This run uses the ASAP7 PDK with modified .lib files. The gates' delay, capacitance and power values were changed, so the results differ from those of the original ASAP7. The other PDK files (.lef, .gds, wire RC) are unchanged.

$ cat src/rtl/set_assoc_cache.sv
// set_assoc_cache: set-associative, write-back, write-allocate cache with
// one word per line and per-set round-robin replacement.
// Ports:
//   clk, rst (async active-low)
//   req_valid/req_ready/req_write/req_addr/req_wdata   core request
//   resp_valid/resp_hit/resp_rdata                     core response pulse
//   mem_req_valid/ready/write/addr/wdata               memory request (single beat)
//   mem_resp_valid/mem_resp_rdata                      fill data return
module set_assoc_cache #(
    parameter int unsigned ADDR_WIDTH = 32,
    parameter int unsigned DATA_WIDTH = 32,
    parameter int unsigned NUM_SETS   = 8,
    parameter int unsigned NUM_WAYS   = 2
) (
    input  logic                  clk,
    input  logic                  rst,
    input  logic                  req_valid,
    output logic                  req_ready,
    input  logic                  req_write,
    input  logic [ADDR_WIDTH-1:0] req_addr,
    input  logic [DATA_WIDTH-1:0] req_wdata,
    output logic                  resp_valid,
    output logic                  resp_hit,
    output logic [DATA_WIDTH-1:0] resp_rdata,
    output logic                  mem_req_valid,
    input  logic                  mem_req_ready,
    output logic                  mem_req_write,
    output logic [ADDR_WIDTH-1:0] mem_req_addr,
    output logic [DATA_WIDTH-1:0] mem_req_wdata,
    input  logic                  mem_resp_valid,
    input  logic [DATA_WIDTH-1:0] mem_resp_rdata
);

    localparam int unsigned IDX_W  = $clog2(NUM_SETS);
    localparam int unsigned WAY_W  = (NUM_WAYS > 1) ? $clog2(NUM_WAYS) : 1;
    localparam int unsigned LINE_W = ADDR_WIDTH - 2;
    localparam int unsigned TAG_W  = LINE_W - IDX_W;

    typedef enum logic [2:0] {
        IDLE, COMPARE, WRITEBACK, FILL_REQ, FILL_WAIT, RESPOND
    } state_e;

    state_e                state_q, state_d;
    logic                  wr_q, wr_d;
    logic [LINE_W-1:0]     line_q, line_d;
    logic [DATA_WIDTH-1:0] wdata_q, wdata_d;
    logic [WAY_W-1:0]      victim_q, victim_d;
    logic                  by_ptr_q, by_ptr_d;

    logic [NUM_WAYS-1:0]   valid_q [NUM_SETS];
    logic [NUM_WAYS-1:0]   valid_d [NUM_SETS];
    logic [NUM_WAYS-1:0]   dirty_q [NUM_SETS];
    logic [NUM_WAYS-1:0]   dirty_d [NUM_SETS];
    logic [WAY_W-1:0]      ptr_q   [NUM_SETS];
    logic [WAY_W-1:0]      ptr_d   [NUM_SETS];
    logic [TAG_W-1:0]      tag_q   [NUM_SETS][NUM_WAYS];
    logic [TAG_W-1:0]      tag_d   [NUM_SETS][NUM_WAYS];
    logic [DATA_WIDTH-1:0] data_q  [NUM_SETS][NUM_WAYS];
    logic [DATA_WIDTH-1:0] data_d  [NUM_SETS][NUM_WAYS];

    logic [IDX_W-1:0]      idx;
    logic [TAG_W-1:0]      tag;
    logic                  hit;
    logic [WAY_W-1:0]      hit_way;
    logic [WAY_W-1:0]      victim_sel;
    logic                  sel_by_ptr;
    logic [WAY_W-1:0]      ptr_next;

    // Byte offset within the word plays no part in lookup.
    logic unused_addr_bits;
    assign unused_addr_bits = ^req_addr[1:0];

    assign idx = line_q[IDX_W-1:0];
    assign tag = line_q[LINE_W-1:IDX_W];

    // Tag lookup and victim choice: lowest invalid way, else the set's pointer.
    always_comb begin
        hit        = 1'b0;
        hit_way    = '0;
        victim_sel = ptr_q[idx];
        sel_by_ptr = 1'b1;
        for (int w = 0; w < NUM_WAYS; w++) begin
            if (valid_q[idx][WAY_W'(w)] && (tag_q[idx][WAY_W'(w)] == tag)) begin
                hit     = 1'b1;
                hit_way = WAY_W'(w);
            end
        end
        for (int w = NUM_WAYS - 1; w >= 0; w--) begin
            if (!valid_q[idx][WAY_W'(w)]) begin
                victim_sel = WAY_W'(w);
                sel_by_ptr = 1'b0;
            end
        end
        ptr_next = (ptr_q[idx] == WAY_W'(NUM_WAYS - 1)) ? '0 : ptr_q[idx] + WAY_W'(1);
    end

    // Next state, array updates and outputs.
    always_comb begin
        state_d       = state_q;
        wr_d          = wr_q;
        line_d        = line_q;
        wdata_d       = wdata_q;
        victim_d      = victim_q;
        by_ptr_d      = by_ptr_q;
        valid_d       = valid_q;
        dirty_d       = dirty_q;
        ptr_d         = ptr_q;
        tag_d         = tag_q;
        data_d        = data_q;
        req_ready     = 1'b0;
        resp_valid    = 1'b0;
        resp_hit      = 1'b0;
        resp_rdata    = '0;
        mem_req_valid = 1'b0;
        mem_req_write = 1'b0;
        mem_req_addr  = '0;
        mem_req_wdata = '0;

        case (state_q)
            IDLE: begin
                req_ready = 1'b1;
                if (req_valid) begin
                    wr_d    = req_write;
                    line_d  = req_addr[ADDR_WIDTH-1:2];
                    wdata_d = req_wdata;
                    state_d = COMPARE;
                end
            end
            COMPARE: begin
                if (hit) begin
                    resp_valid = 1'b1;
                    resp_hit   = 1'b1;
                    if (wr_q) begin
                        data_d[idx][hit_way]  = wdata_q;
                        dirty_d[idx][hit_way] = 1'b1;
                        resp_rdata            = wdata_q;
                    end else begin
                        resp_rdata = data_q[idx][hit_way];
                    end
                    state_d = IDLE;
                end else begin
                    victim_d = victim_sel;
                    by_ptr_d = sel_by_ptr;
                    state_d  = (valid_q[idx][victim_sel] && dirty_q[idx][victim_sel])
                               ? WRITEBACK : FILL_REQ;
                end
            end
            WRITEBACK: begin
                mem_req_valid = 1'b1;
                mem_req_write = 1'b1;
                mem_req_addr  = {tag_q[idx][victim_q], idx, 2'b00};
                mem_req_wdata = data_q[idx][victim_q];
                if (mem_req_ready) begin
                    state_d = FILL_REQ;
                end
            end
            FILL_REQ: begin
                mem_req_valid = 1'b1;
                mem_req_addr  = {line_q, 2'b00};
                if (mem_req_ready) begin
                    state_d = FILL_WAIT;
                end
            end
            FILL_WAIT: begin
                if (mem_resp_valid) begin
                    valid_d[idx][victim_q] = 1'b1;
                    dirty_d[idx][victim_q] = 1'b0;
                    tag_d[idx][victim_q]   = tag;
                    data_d[idx][victim_q]  = mem_resp_rdata;
                    if (by_ptr_q) begin
                        ptr_d[idx] = ptr_next;
                    end
                    state_d = RESPOND;
                end
            end
            RESPOND: begin
                resp_valid = 1'b1;
                if (wr_q) begin
                    data_d[idx][victim_q]  = wdata_q;
                    dirty_d[idx][victim_q] = 1'b1;
                    resp_rdata             = wdata_q;
                end else begin
                    resp_rdata = data_q[idx][victim_q];
                end
                state_d = IDLE;
            end
            default: state_d = IDLE;
        endcase
    end

    // Control state and line status bits.
    always_ff @(posedge clk or negedge rst) begin
        if (!rst) begin
            state_q  <= IDLE;
            wr_q     <= 1'b0;
            line_q   <= '0;
            wdata_q  <= '0;
            victim_q <= '0;
            by_ptr_q <= 1'b0;
            valid_q  <= '{default: '0};
            dirty_q  <= '{default: '0};
            ptr_q    <= '{default: '0};
        end else begin
            state_q  <= state_d;
            wr_q     <= wr_d;
            line_q   <= line_d;
            wdata_q  <= wdata_d;
            victim_q <= victim_d;
            by_ptr_q <= by_ptr_d;
            valid_q  <= valid_d;
            dirty_q  <= dirty_d;
            ptr_q    <= ptr_d;
        end
    end

    // Tag and data storage; contents are qualified by valid, so no reset.
    always_ff @(posedge clk) begin
        tag_q  <= tag_d;
        data_q <= data_d;
    end

endmodule

$ cat config.mk
export PLATFORM = asap7
export DESIGN_NAME = set_assoc_cache
export DESIGN_NICKNAME = d
export VERILOG_FILES = /design/src/rtl/set_assoc_cache.sv
export SDC_FILE = /design/constraint.sdc
export NUM_CORES = 2
export LEC_CHECK = 0
export BUFFER_PORTS_ARGS = -buffer_cell BUFx2_ASAP7_75t_R
export CAP_MARGIN = 20
export CORE_MARGIN = 1.2
export CORE_UTILIZATION = 55
export CORNER = TC
export CTS_CLUSTER_DIAMETER = 8
export DETAILED_ROUTE_END_ITERATION = 10
export HOLD_SLACK_MARGIN = 5.0
export PLACE_DENSITY = 0.74
export SLEW_MARGIN = 40
export SYNTH_ARGS = -nofsm -noshare
export SYNTH_HDL_FRONTEND = slang
export SYNTH_SLANG_ARGS = --single-unit
export TC_NLDM_LIB_FILES = /design/modified/asap7sc7p5t_AO_RVT_TT_nldm_211120.lib /design/modified/asap7sc7p5t_INVBUF_RVT_TT_nldm_220122.lib /design/modified/asap7sc7p5t_OA_RVT_TT_nldm_211120.lib /design/modified/asap7sc7p5t_SIMPLE_RVT_TT_nldm_211120.lib /design/modified/asap7sc7p5t_SEQ_RVT_TT_nldm_220123.lib
$ cat constraint.sdc
# times in ps, capacitances in fF
create_clock -name clk -period 2160 [get_ports clk]
set_input_delay 0 -clock clk [delete_from_list [all_inputs] [get_ports clk]]
set_output_delay 0 -clock clk [all_outputs]
set_load 1 [all_outputs]
$ cat asap7_excerpts/config.mk
# Excerpt of asap7/config.mk
# The design's config.mk overrides what is set with ?=.
export DONT_USE_CELLS          = *x1p*_ASAP7* *xp*_ASAP7*
export DONT_USE_CELLS          += SDF* ICG*
export MIN_ROUTING_LAYER       ?= M2
export MIN_CLK_ROUTING_LAYER   ?= M4
export MAX_ROUTING_LAYER       ?= M7
$ cat asap7_excerpts/tech.lef
# Excerpt of asap7/lef/asap7_tech_1x_201209.lef
LAYER M2
  TYPE ROUTING ;
  DIRECTION HORIZONTAL ;
  WIDTH 0.018 ;
  PITCH 0.045 0.036 ;
END M2
LAYER M3
  TYPE ROUTING ;
  DIRECTION VERTICAL ;
  PITCH 0.036 ;
  WIDTH 0.018 ;
END M3
LAYER M4
  TYPE ROUTING ;
  DIRECTION HORIZONTAL ;
  PITCH 0.048 ;
  WIDTH 0.024 ;
END M4
LAYER M5
  TYPE ROUTING ;
  DIRECTION VERTICAL ;
  PITCH 0.048 ;
  WIDTH 0.024 ;
END M5
LAYER M6
  TYPE ROUTING ;
  DIRECTION HORIZONTAL ;
  PITCH 0.064 ;
  WIDTH 0.032 ;
END M6
LAYER M7
  TYPE ROUTING ;
  DIRECTION VERTICAL ;
  PITCH 0.064 ;
  WIDTH 0.032 ;
  TYPE ROUTING ;
  DIRECTION VERTICAL ;
END M7
# Excerpt of asap7/lef/asap7sc7p5t_28_R_1x_220121a.lef
SITE asap7sc7p5t
  CLASS CORE ;
  SIZE 0.054 BY 0.270 ;
END asap7sc7p5t
$ cat asap7_excerpts/setRC.tcl
# Excerpt of asap7/setRC.tcl
# Resistance in kohm and capacitance in fF, per um of wire. Final timing uses extracted values instead.
set_layer_rc -layer M2 -resistance 4.62311E-02 -capacitance 1.84542E-01
set_layer_rc -layer M3 -resistance 3.63251E-02 -capacitance 1.53955E-01
set_layer_rc -layer M4 -resistance 2.03083E-02 -capacitance 1.89434E-01
set_layer_rc -layer M5 -resistance 1.93005E-02 -capacitance 1.71593E-01
set_layer_rc -layer M6 -resistance 1.18619E-02 -capacitance 1.76146E-01
set_layer_rc -layer M7 -resistance 1.25311E-02 -capacitance 1.47030E-01
set_wire_rc -signal -resistance 3.23151E-02 -capacitance 1.73323E-01
set_wire_rc -clock -resistance 5.13971E-02 -capacitance 1.44549E-01
$ cat asap7_excerpts/modified/cells.lib
/* modified .lib: these are not the original PDK's values */
/* An excerpt, not the whole library; the values are the modified ones that the flow read. Cells:
   for some kinds of gate, the type with the most instances after synthesis. Some cells of the worst
   setup path after synthesis are included. Delay tables are given for some arcs of that path, cut
   to the rows and columns near its slews and loads. Of an arc's conditions, only those that set its
   delay on the path are kept. The other tables are samples, cut to their first index points. Units
   and nominal conditions, the same in each file, are given once. Other cells, attributes and tables
   are omitted. */
/* /design/modified/asap7sc7p5t_AO_RVT_TT_nldm_211120.lib (modified) */
library (asap7sc7p5t_AO_RVT_TT_nldm_211120) {
  delay_model : table_lookup;
  capacitive_load_unit (1,ff);
  leakage_power_unit : "1pW";
  time_unit : "1ps";
  voltage_unit : "1V";
  input_threshold_pct_fall : 50;
  input_threshold_pct_rise : 50;
  nom_voltage : 0.7;
  output_threshold_pct_fall : 50;
  output_threshold_pct_rise : 50;
  slew_lower_threshold_pct_fall : 10;
  slew_lower_threshold_pct_rise : 10;
  slew_upper_threshold_pct_fall : 90;
  slew_upper_threshold_pct_rise : 90;
  lu_table_template (delay_template_7x7_x1) {
    variable_1 : input_net_transition;
    variable_2 : total_output_net_capacitance;
  }
  cell (AO21x1_ASAP7_75t_R) {
    area : 0.08748;
    leakage_power () {
      value : 175.933;
    }
    pin (Y) {
      direction : output;
      function : "(A1 * A2) + (B)";
      max_capacitance : 46.08;
      timing () {
        related_pin : "A1";
        timing_sense : positive_unate;
        timing_type : combinational;
        cell_fall (delay_template_7x7_x1) {
          index_1 ("20, 40, 80");
          index_2 ("0.72, 1.44, 2.88");
          values ( \
            "41.0379, 46.1281, 54.9849", \
            "50.2649, 55.5285, 64.5056", \
            "62.8747, 68.3612, 77.4871" \
          );
        }
      }
    }
    pin (A1) {
      direction : input;
      capacitance : 0.656109;
    }
    pin (A2) {
      direction : input;
      capacitance : 0.672624;
    }
    pin (B) {
      direction : input;
      capacitance : 0.67347;
    }
  }
}
/* /design/modified/asap7sc7p5t_INVBUF_RVT_TT_nldm_220122.lib (modified) */
library (asap7sc7p5t_INVBUF_RVT_TT_nldm_211120) {
  lu_table_template (delay_template_7x7_x1) {
    variable_1 : input_net_transition;
    variable_2 : total_output_net_capacitance;
  }
  cell (BUFx2_ASAP7_75t_R) {
    area : 0.0729;
    leakage_power () {
      value : 316.508;
    }
    pin (Y) {
      direction : output;
      function : "A";
      max_capacitance : 92.16;
    }
    pin (A) {
      direction : input;
      capacitance : 0.694563;
    }
  }
  cell (BUFx3_ASAP7_75t_R) {
    area : 0.08748;
    pin (Y) {
      direction : output;
      function : "A";
      max_capacitance : 92.16;
      timing () {
        related_pin : "A";
        timing_sense : positive_unate;
        timing_type : combinational;
        cell_fall (delay_template_7x7_x1) {
          index_1 ("10, 20");
          index_2 ("2.88, 5.76, 11.52");
          values ( \
            "32.7006, 38.6745, 49.284", \
            "38.5359, 44.4768, 54.817" \
          );
        }
      }
    }
    pin (A) {
      direction : input;
      capacitance : 0.818467;
    }
  }
  cell (INVx1_ASAP7_75t_R) {
    area : 0.04374;
    leakage_power () {
      value : 138.64;
    }
    pin (Y) {
      direction : output;
      function : "!A";
      max_capacitance : 46.08;
      timing () {
        related_pin : "A";
        timing_sense : negative_unate;
        timing_type : combinational;
        cell_rise (delay_template_7x7_x1) {
          index_1 ("5, 10, 20");
          index_2 ("0.72, 1.44, 2.88");
          values ( \
            "6.90715, 9.84125, 15.5755", \
            "8.69936, 11.6159, 17.3129", \
            "11.5932, 15.2686, 21.1646" \
          );
        }
      }
    }
    pin (A) {
      direction : input;
      capacitance : 0.632327;
    }
  }
}
/* /design/modified/asap7sc7p5t_OA_RVT_TT_nldm_211120.lib (modified) */
library (asap7sc7p5t_OA_RVT_TT_nldm_211120) {
  lu_table_template (delay_template_7x7_x1) {
    variable_1 : input_net_transition;
    variable_2 : total_output_net_capacitance;
  }
  power_lut_template (power_template_7x7_x1) {
    variable_1 : input_transition_time;
    variable_2 : total_output_net_capacitance;
  }
  cell (OA21x2_ASAP7_75t_R) {
    area : 0.10206;
    leakage_power () {
      value : 391.208;
    }
    pin (Y) {
      direction : output;
      function : "(A1 * B) + (A2 * B)";
      max_capacitance : 92.16;
      internal_power () {
        related_pin : "B";
        when : "(!A1 * A2)";
        rise_power (power_template_7x7_x1) {
          index_1 ("5, 10");
          index_2 ("1.44, 2.88");
          values ( \
            "0.154469, 0.161933", \
            "0.151176, 0.158415" \
          );
        }
      }
    }
    pin (A1) {
      direction : input;
      capacitance : 0.660074;
    }
    pin (A2) {
      direction : input;
      capacitance : 0.69602;
    }
    pin (B) {
      direction : input;
      capacitance : 0.681458;
    }
  }
  cell (OAI22x1_ASAP7_75t_R) {
    area : 0.1458;
    pin (Y) {
      direction : output;
      function : "(!A1 * !A2) + (!B1 * !B2)";
      max_capacitance : 46.08;
      timing () {
        related_pin : "B2";
        timing_sense : negative_unate;
        timing_type : combinational;
        when : "(A1 * A2 * !B1)";
        cell_rise (delay_template_7x7_x1) {
          index_1 ("20, 40");
          index_2 ("0.72, 1.44");
          values ( \
            "18.4321, 21.598", \
            "23.9897, 28.0505" \
          );
        }
      }
    }
    pin (A1) {
      direction : input;
      capacitance : 1.27362;
    }
    pin (A2) {
      direction : input;
      capacitance : 1.43776;
    }
    pin (B1) {
      direction : input;
      capacitance : 1.16471;
    }
    pin (B2) {
      direction : input;
      capacitance : 1.33493;
    }
  }
}
/* /design/modified/asap7sc7p5t_SIMPLE_RVT_TT_nldm_211120.lib (modified) */
library (asap7sc7p5t_SIMPLE_RVT_TT_nldm_211120) {
  lu_table_template (delay_template_7x7_x1) {
    variable_1 : input_net_transition;
    variable_2 : total_output_net_capacitance;
  }
  power_lut_template (power_template_7x7_x1) {
    variable_1 : input_transition_time;
    variable_2 : total_output_net_capacitance;
  }
  cell (AND3x1_ASAP7_75t_R) {
    area : 0.08748;
    leakage_power () {
      value : 237.794;
    }
    pin (Y) {
      direction : output;
      function : "(A * B * C)";
      max_capacitance : 46.08;
      timing () {
        related_pin : "A";
        timing_sense : positive_unate;
        timing_type : combinational;
        cell_rise (delay_template_7x7_x1) {
          index_1 ("5, 10");
          index_2 ("0.72, 1.44");
          values ( \
            "21.2461, 24.915", \
            "22.503, 26.2178" \
          );
        }
      }
    }
    pin (A) {
      direction : input;
      capacitance : 0.861042;
    }
    pin (B) {
      direction : input;
      capacitance : 0.807402;
    }
    pin (C) {
      direction : input;
      capacitance : 0.806343;
    }
  }
  cell (NAND2x1_ASAP7_75t_R) {
    area : 0.08748;
    leakage_power () {
      value : 137.766;
    }
    pin (Y) {
      direction : output;
      function : "(!A) + (!B)";
      max_capacitance : 46.08;
      internal_power () {
        related_pin : "B";
        rise_power (power_template_7x7_x1) {
          index_1 ("5, 10, 20");
          index_2 ("0.72, 1.44");
          values ( \
            "0.153177, 0.15927", \
            "0.147151, 0.151925", \
            "0.14119, 0.144822" \
          );
        }
      }
    }
    pin (A) {
      direction : input;
      capacitance : 1.44567;
    }
    pin (B) {
      direction : input;
      capacitance : 1.44588;
    }
  }
  cell (NAND2x2_ASAP7_75t_R) {
    area : 0.1458;
    pin (Y) {
      direction : output;
      function : "(!A) + (!B)";
      max_capacitance : 92.16;
      timing () {
        related_pin : "A";
        timing_sense : negative_unate;
        timing_type : combinational;
        cell_rise (delay_template_7x7_x1) {
          index_1 ("10, 20");
          index_2 ("5.76, 11.52");
          values ( \
            "18.801, 29.1363", \
            "22.0823, 32.4428" \
          );
        }
      }
    }
    pin (A) {
      direction : input;
      capacitance : 2.80619;
    }
    pin (B) {
      direction : input;
      capacitance : 2.9777;
    }
  }
  cell (NOR2x1_ASAP7_75t_R) {
    area : 0.08748;
    leakage_power () {
      value : 122.274;
    }
    pin (Y) {
      direction : output;
      function : "(!A * !B)";
      max_capacitance : 46.08;
      timing () {
        related_pin : "B";
        timing_sense : negative_unate;
        timing_type : combinational;
        cell_fall (delay_template_7x7_x1) {
          index_1 ("10, 20, 40");
          index_2 ("2.88, 5.76");
          values ( \
            "23.3516, 36.6058", \
            "28.2111, 41.6046", \
            "37.2101, 51.6792" \
          );
        }
      }
    }
    pin (A) {
      direction : input;
      capacitance : 1.23167;
    }
    pin (B) {
      direction : input;
      capacitance : 1.25113;
    }
  }
  cell (OR4x1_ASAP7_75t_R) {
    area : 0.10206;
    leakage_power () {
      value : 127.022;
    }
    pin (Y) {
      direction : output;
      function : "(A) + (B) + (C) + (D)";
      max_capacitance : 46.08;
    }
    pin (A) {
      direction : input;
      capacitance : 0.703487;
    }
    pin (B) {
      direction : input;
      capacitance : 0.651189;
    }
    pin (C) {
      direction : input;
      capacitance : 0.646377;
    }
    pin (D) {
      direction : input;
      capacitance : 0.669334;
    }
  }
  cell (OR5x1_ASAP7_75t_R) {
    area : 0.11664;
    pin (Y) {
      direction : output;
      function : "(A) + (B) + (C) + (D) + (E)";
      max_capacitance : 46.08;
      timing () {
        related_pin : "E";
        timing_sense : positive_unate;
        timing_type : combinational;
        cell_fall (delay_template_7x7_x1) {
          index_1 ("10, 20");
          index_2 ("0.72, 1.44");
          values ( \
            "50.7178, 55.6456", \
            "52.7721, 57.7056" \
          );
        }
      }
    }
    pin (A) {
      direction : input;
      capacitance : 0.60966;
    }
    pin (B) {
      direction : input;
      capacitance : 0.554207;
    }
    pin (C) {
      direction : input;
      capacitance : 0.552247;
    }
    pin (D) {
      direction : input;
      capacitance : 0.55299;
    }
    pin (E) {
      direction : input;
      capacitance : 0.597014;
    }
  }
  cell (TIEHIx1_ASAP7_75t_R) {
    area : 0.04374;
    leakage_power () {
      value : 1.40293;
    }
    pin (H) {
      direction : output;
      function : "1";
    }
  }
  cell (XNOR2x2_ASAP7_75t_R) {
    area : 0.16038;
    leakage_power () {
      value : 598.439;
    }
    pin (Y) {
      direction : output;
      function : "(A * B) + (!A * !B)";
      max_capacitance : 92.16;
      timing () {
        related_pin : "B";
        timing_sense : negative_unate;
        timing_type : combinational;
        when : "!A";
        cell_fall (delay_template_7x7_x1) {
          index_1 ("20, 40");
          index_2 ("1.44, 2.88");
          values ( \
            "49.3273, 54.0291", \
            "54.3887, 59.0843" \
          );
        }
      }
    }
    pin (A) {
      direction : input;
      capacitance : 0.924022;
    }
    pin (B) {
      direction : input;
      capacitance : 0.893331;
    }
  }
}
/* /design/modified/asap7sc7p5t_SEQ_RVT_TT_nldm_220123.lib (modified) */
library (asap7sc7p5t_SEQ_RVT_TT_nldm_220123) {
  lu_table_template (delay_template_7x7) {
    variable_1 : input_net_transition;
    variable_2 : total_output_net_capacitance;
  }
  power_lut_template (passive_power_template_7x1) {
    variable_1 : input_transition_time;
  }
  cell (DFFASRHQNx1_ASAP7_75t_R) {
    area : 0.37908;
    pin (QN) {
      direction : output;
      function : "IQN";
      max_capacitance : 46.08;
      timing () {
        related_pin : "CLK";
        timing_sense : non_unate;
        timing_type : rising_edge;
        cell_fall (delay_template_7x7) {
          index_1 ("5, 10, 20");
          index_2 ("1.44, 2.88, 5.76");
          values ( \
            "77.8982, 90.0696, 108.065", \
            "80.2096, 92.3868, 110.382", \
            "84.7106, 96.8903, 114.889" \
          );
        }
      }
    }
    pin (CLK) {
      direction : input;
      capacitance : 0.481415;
    }
    pin (D) {
      direction : input;
      capacitance : 0.584146;
    }
    pin (RESETN) {
      direction : input;
      capacitance : 0.769382;
    }
    pin (SETN) {
      direction : input;
      capacitance : 1.12263;
    }
    ff (IQN,IQNN) {
      clear : "!SETN";
      clocked_on : "CLK";
      next_state : "!D";
      preset : "!RESETN";
    }
  }
  cell (DFFHQNx1_ASAP7_75t_R) {
    area : 0.2916;
    leakage_power () {
      value : 553.666;
    }
    pin (QN) {
      direction : output;
      function : "IQN";
      max_capacitance : 46.08;
    }
    pin (CLK) {
      direction : input;
      capacitance : 0.493725;
      internal_power () {
        when : "(!D * !QN)";
        fall_power (passive_power_template_7x1) {
          index_1 ("5, 10, 20");
          values ( \
            "0.418901, 0.416396, 0.412089" \
          );
        }
      }
    }
    pin (D) {
      direction : input;
      capacitance : 0.581175;
    }
    ff (IQN,IQNN) {
      clocked_on : "CLK";
      next_state : "!D";
    }
  }
}
The following results are with the modified .lib, not the original.
# Cells and area after synthesis, for the excerpt's cell types
# synth_cells_by_type
cell_type	n	area_um2
DFFHQNx1	944	275.270
NAND2x1	533	46.627
BUFx2	452	32.951
OA21x2	448	45.723
OAI22x1	376	54.821
INVx1	314	13.734
NOR2x1	296	25.894
AO21x1	288	25.194
AND3x1	235	20.558
DFFASRHQNx1	108	40.941
OR4x1	77	7.859
BUFx3	50	4.374
XNOR2x2	8	1.283
OR5x1	7	0.816
NAND2x2	3	0.437
TIEHIx1	1	0.044
types not in the excerpt (30)	1199	145.800
all cells	5339	742.326

# Worst setup path after synthesis, arc by arc
# Ideal clock, no wire load.
# synth_launch
kind	reg2reg
launch_clk_at_ps	0.0
# synth_path_arcs
cell_type	pins	edge_in_out	input_slew_ps	load_cap_fF	arc_delay_ps	t_out_ps
DFFASRHQNx1	CLK -> QN	rise -> fall	0.0	1.56	76.6	76.6
BUFx6f	A -> Y	fall -> fall	38.4	14.89	55.6	132.2
BUFx12f	A -> Y	fall -> fall	35.3	10.44	44.8	177.0
NAND2x2	A -> Y	fall -> rise	19.7	7.03	24.3	201.3
NOR2x1	B -> Y	rise -> fall	34.8	4.70	43.8	245.1
AO222x2	A2 -> Y	fall -> fall	55.7	1.25	89.8	334.9
NOR2x1	B -> Y	fall -> rise	25.8	1.51	24.8	359.7
XNOR2x2	B -> Y	rise -> fall	30.8	0.60	49.3	409.0
OR5x1	E -> Y	fall -> fall	12.8	0.65	50.8	459.8
OR4x1	C -> Y	fall -> fall	17.1	1.56	47.0	506.7
BUFx6f	A -> Y	fall -> fall	21.8	8.59	41.2	547.9
AO21x1	A1 -> Y	fall -> fall	23.3	0.82	43.2	591.2
BUFx3	A -> Y	fall -> fall	19.4	10.29	52.3	643.4
BUFx12f	A -> Y	fall -> fall	43.5	12.86	49.7	693.1
BUFx6f	A -> Y	fall -> fall	22.6	13.16	46.1	739.2
OAI22x1	B2 -> Y	fall -> rise	31.5	0.58	20.9	760.1
# synth_path_end
arrival_ps	760.1
required_ps	2136.9
slack_ps	1376.8

The following results are with the modified .lib, not the original.
==> flow_summary.toml <==
[outcome]
status = "finished, final reports clean"

[cells_and_area]
n_fill_cell = 6329
area_delta_synth_final_pct = 14.8
antenna_cells = 0
nNetsFinal = 6270
drive_gt1_frac = 0.364

[critical_path]
start_kind = "flop"
path_delay_family = "buffers and inverters"
crit_type = "reg2reg"
rr_endpoint = "data_q[428]$_DFFE_PP_"
slowest_stage = "BUFx4"
reg2regPathDepth = 19
arrival_ps = 1756
timing.critical_path.buf_inv = 9
rrSetupSlack_ps = 593
crit_chain = "BUFx4, BUFx6f, BUFx12f, BUFx16f, BUFx3, BUFx6f, BUFx6f, AND2x2, AO21x1, OA22x2, AO33x2, OR5x1, OR4x1, OR4x1, NAND2x2, BUFx4, NAND2x1, BUFx4, AO221x1"
cp_num_cells = 19
max_stage_delay_ps = 160
critPathRequiredTime_ps = 2349
cp_max_fo = 36
cp-startpoint = "line_q[0]$_DFFE_PN0P_"
endpoint_kind = "flop"
critPathCapture = "data_q[428]$_DFFE_PP_"
r2r-start = "line_q[0]$_DFFE_PN0P_"

[floorplan]
die_y_um = 39.1
die-area_um2 = 1530
core_um2 = 1340
num_io_pins = 203
rows = 135
die_w_um = 39.1
start_util = 0.555

[timing]
whs_ps = 16.5
slew_headroom = 0.356
hold_viol_final = 0
tightest_slew_ps = 206
period_share = 0.725
rsz0062_at_grt = "no"
finalSetupTns_ps = 0
setup_violations = 0
slew_violations = 0
fin_crit_ps = 1567
finalClockSkew_ps = 23.9
timing.fmax_ghz = 0.638

[yosys]
synth-async-reset-ratio = 0.103
synth_ff_type = "DFFHQNx1"
syn_inst = 5339
yosysWarnings = 1
synthMostInstantiatedCell = "DFFHQNx1"
synth_seq_cells = 1052
synth.cell_area_um2 = 742
synth_top_area_share = 0.371
syn_avg_cell_area_um2 = 0.139
synth_seq_area_share = 0.426
synthTopCellsByCount = "944 x DFFHQNx1, 533 x NAND2x1, 452 x BUFx2"
synth_area_leaders = "DFFHQNx1 37%, OAI22x1 7.4%, NAND2x1 6.3%"
synth_cell_type_count = 46
yosysTopAreaCell = "DFFHQNx1"

[global_route]
grt_use_total = 0.175
grt_max_degree = 80
m3_usage = 0.344
grt.busiest_layer = "M2"
gr-usage-m2 = 0.395
grt_util_m4 = 0.0826
grt_overflow_total = 0
grt_pass1_vias = 51700
grt_pass1_wl_um = 32900

[drt]
dr.first_iter.drc_count = 1831
vias_per_cell = 9.24
wl_per_cell_um = 3.56
vias = 60600
wl_m4_um = 4550
dr_wl_m3_um = 10700
wl_m2_um = 7080
drc = 0
wl_um = 23300
drt_pre_antenna_iters = 5
ant_nets = 0

[clocking]
cts_tree = "done"
cts-root-buf = "BUFx8"
clock_path_buffers = 3
insertion_delay_ps = 210
cts.sinks = 1052
htreeDepth = 2
cts_setup_buffers = 0
cts-buffers-inserted = 58
clk_pin_slew_ps = 34

[power]
p_leak_nw = 1690
ir_drop_uv = 1370
powerDensity_nw_per_um2 = 3370
p_total_mw = 2.87

[hold_path]
hold_class = "in2reg"

[flow_run]
drv_cap = 0

[placed_design]
io_buffers = 198
place_hpwl_um = 14500
gp_congestion = 0.635
state kept, by name (all words and copies together), names as in the netlist:
signal,cells
victim_q,1
line_q,30
ptr_q,8
wdata_q,32
state_q,3
wr_q,1
by_ptr_q,1
tag_q,432
data_q,512
valid_q,16
dirty_q,16
worst reg2reg max path: stages (launching register included):
cell         delay [ps]
DFFASRHQNx1         107
BUFx4                95
BUFx6f               65
BUFx12f              48
BUFx16f              72
BUFx3                73
BUFx6f               54
BUFx6f               58
AND2x2               36
AO21x1               37
OA22x2               37
AO33x2               77
OR5x1                61
OR4x1                47
OR4x1                87
NAND2x2             111
BUFx4               168
NAND2x1              86
BUFx4               150
AO221x1              83
report_power, final:
group / internal (mW) / total [mW] / leakage [nW] / switching (mW)
combinational: 0.621 / 1.55 / 1040 / 0.925
sequential: 0.689 / 0.906 / 552 / 0.216
clock: 0.162 / 0.421 / 98.8 / 0.259
total: 1.47 / 2.87 / 1690 / 1.40
timing repair:
action / in CTS / in global routing
endpoints found under the hold margin: 754 / 0
hold buffers: 699 / 0
setup endpoints to repair: 0 / 0
cells by family after synthesis:
family          Yosys count  synth area share
xor+xnor                  8           0.00173
buf+inv                 856            0.0768
flops                  1052             0.426
other cells               2          0.000118
simple gates           1471             0.178
compound gates         1950             0.318
metrics by stage:
stage	util	setup WS, ps	instance area (µm²)	instances
after CTS	0.629	624	841	6502
after global routing	0.638	580	852	6556
after global placement	0.555	644	741	5570
after detailed placement	0.567	652	758	5693
final	0.638	593	852	6556
after floorplan	-	1377	747	5447
layout make-up:
class                   instances  area [µm²]  area share
clock buffers                  68        20.6      0.0242
clock inverters                42        10.6      0.0124
inverters                     317        14.0      0.0164
multi-input cells            3429         369       0.433
flip-flops and latches       1052         316       0.371
well taps                     338        9.86      0.0116
tie cells                     110        4.81     0.00564
repair buffers               1200         107       0.126
how the worst min path moves through the flow:
stage                       start                     end  slack, ps  depth (start not counted)
2_1_floorplan                 rst    by_ptr_q$_DFFE_PN0P_        -28                          0
4_1_cts        mem_resp_rdata[27]   data_q[411]$_DFFE_PP_          6                          7
6_report        mem_resp_rdata[1]   data_q[385]$_DFFE_PP_         17                          7
5_1_grt         mem_resp_rdata[8]   data_q[456]$_DFFE_PP_         12                          7
3_5_place_dp                  rst  wdata_q[0]$_DFFE_PN0P_          5                          1
3_3_place_gp                  rst        wr_q$_DFFE_PN0P_          5                          1
layout by cell type (no fill, tap or decap), types with 18 or more instances in the layout:
master / count
OAI22x1: 376
OR2x2: 19
BUFx16f: 76
BUFx3: 113
DFFHQNx1: 944
BUFx6f: 90
TIEHIx1: 108
OA211x2: 78
INVx1: 314
OA222x2: 58
BUFx4: 18
AOI21x1: 165
OA33x2: 24
OA22x2: 76
OR4x1: 77
NAND2x1: 533
OR3x1: 48
BUFx2: 901
AO32x1: 167
AND3x1: 235
BUFx4f: 26
NOR2x1: 296
AO221x1: 117
AO22x1: 96
AND2x2: 210
AND4x1: 24
AOI22x1: 19
OA21x2: 448
AO21x1: 287
DFFASRHQNx1: 108
per-layer routing:
metal  vias up  part of all wire
M6           4            0.0024
M3        6416              0.46
M1       20800                 -
M4         756              0.20
M2       32600              0.30
M5          37             0.038
M7           -           0.00021
Power figures use the tool's default switching activity.
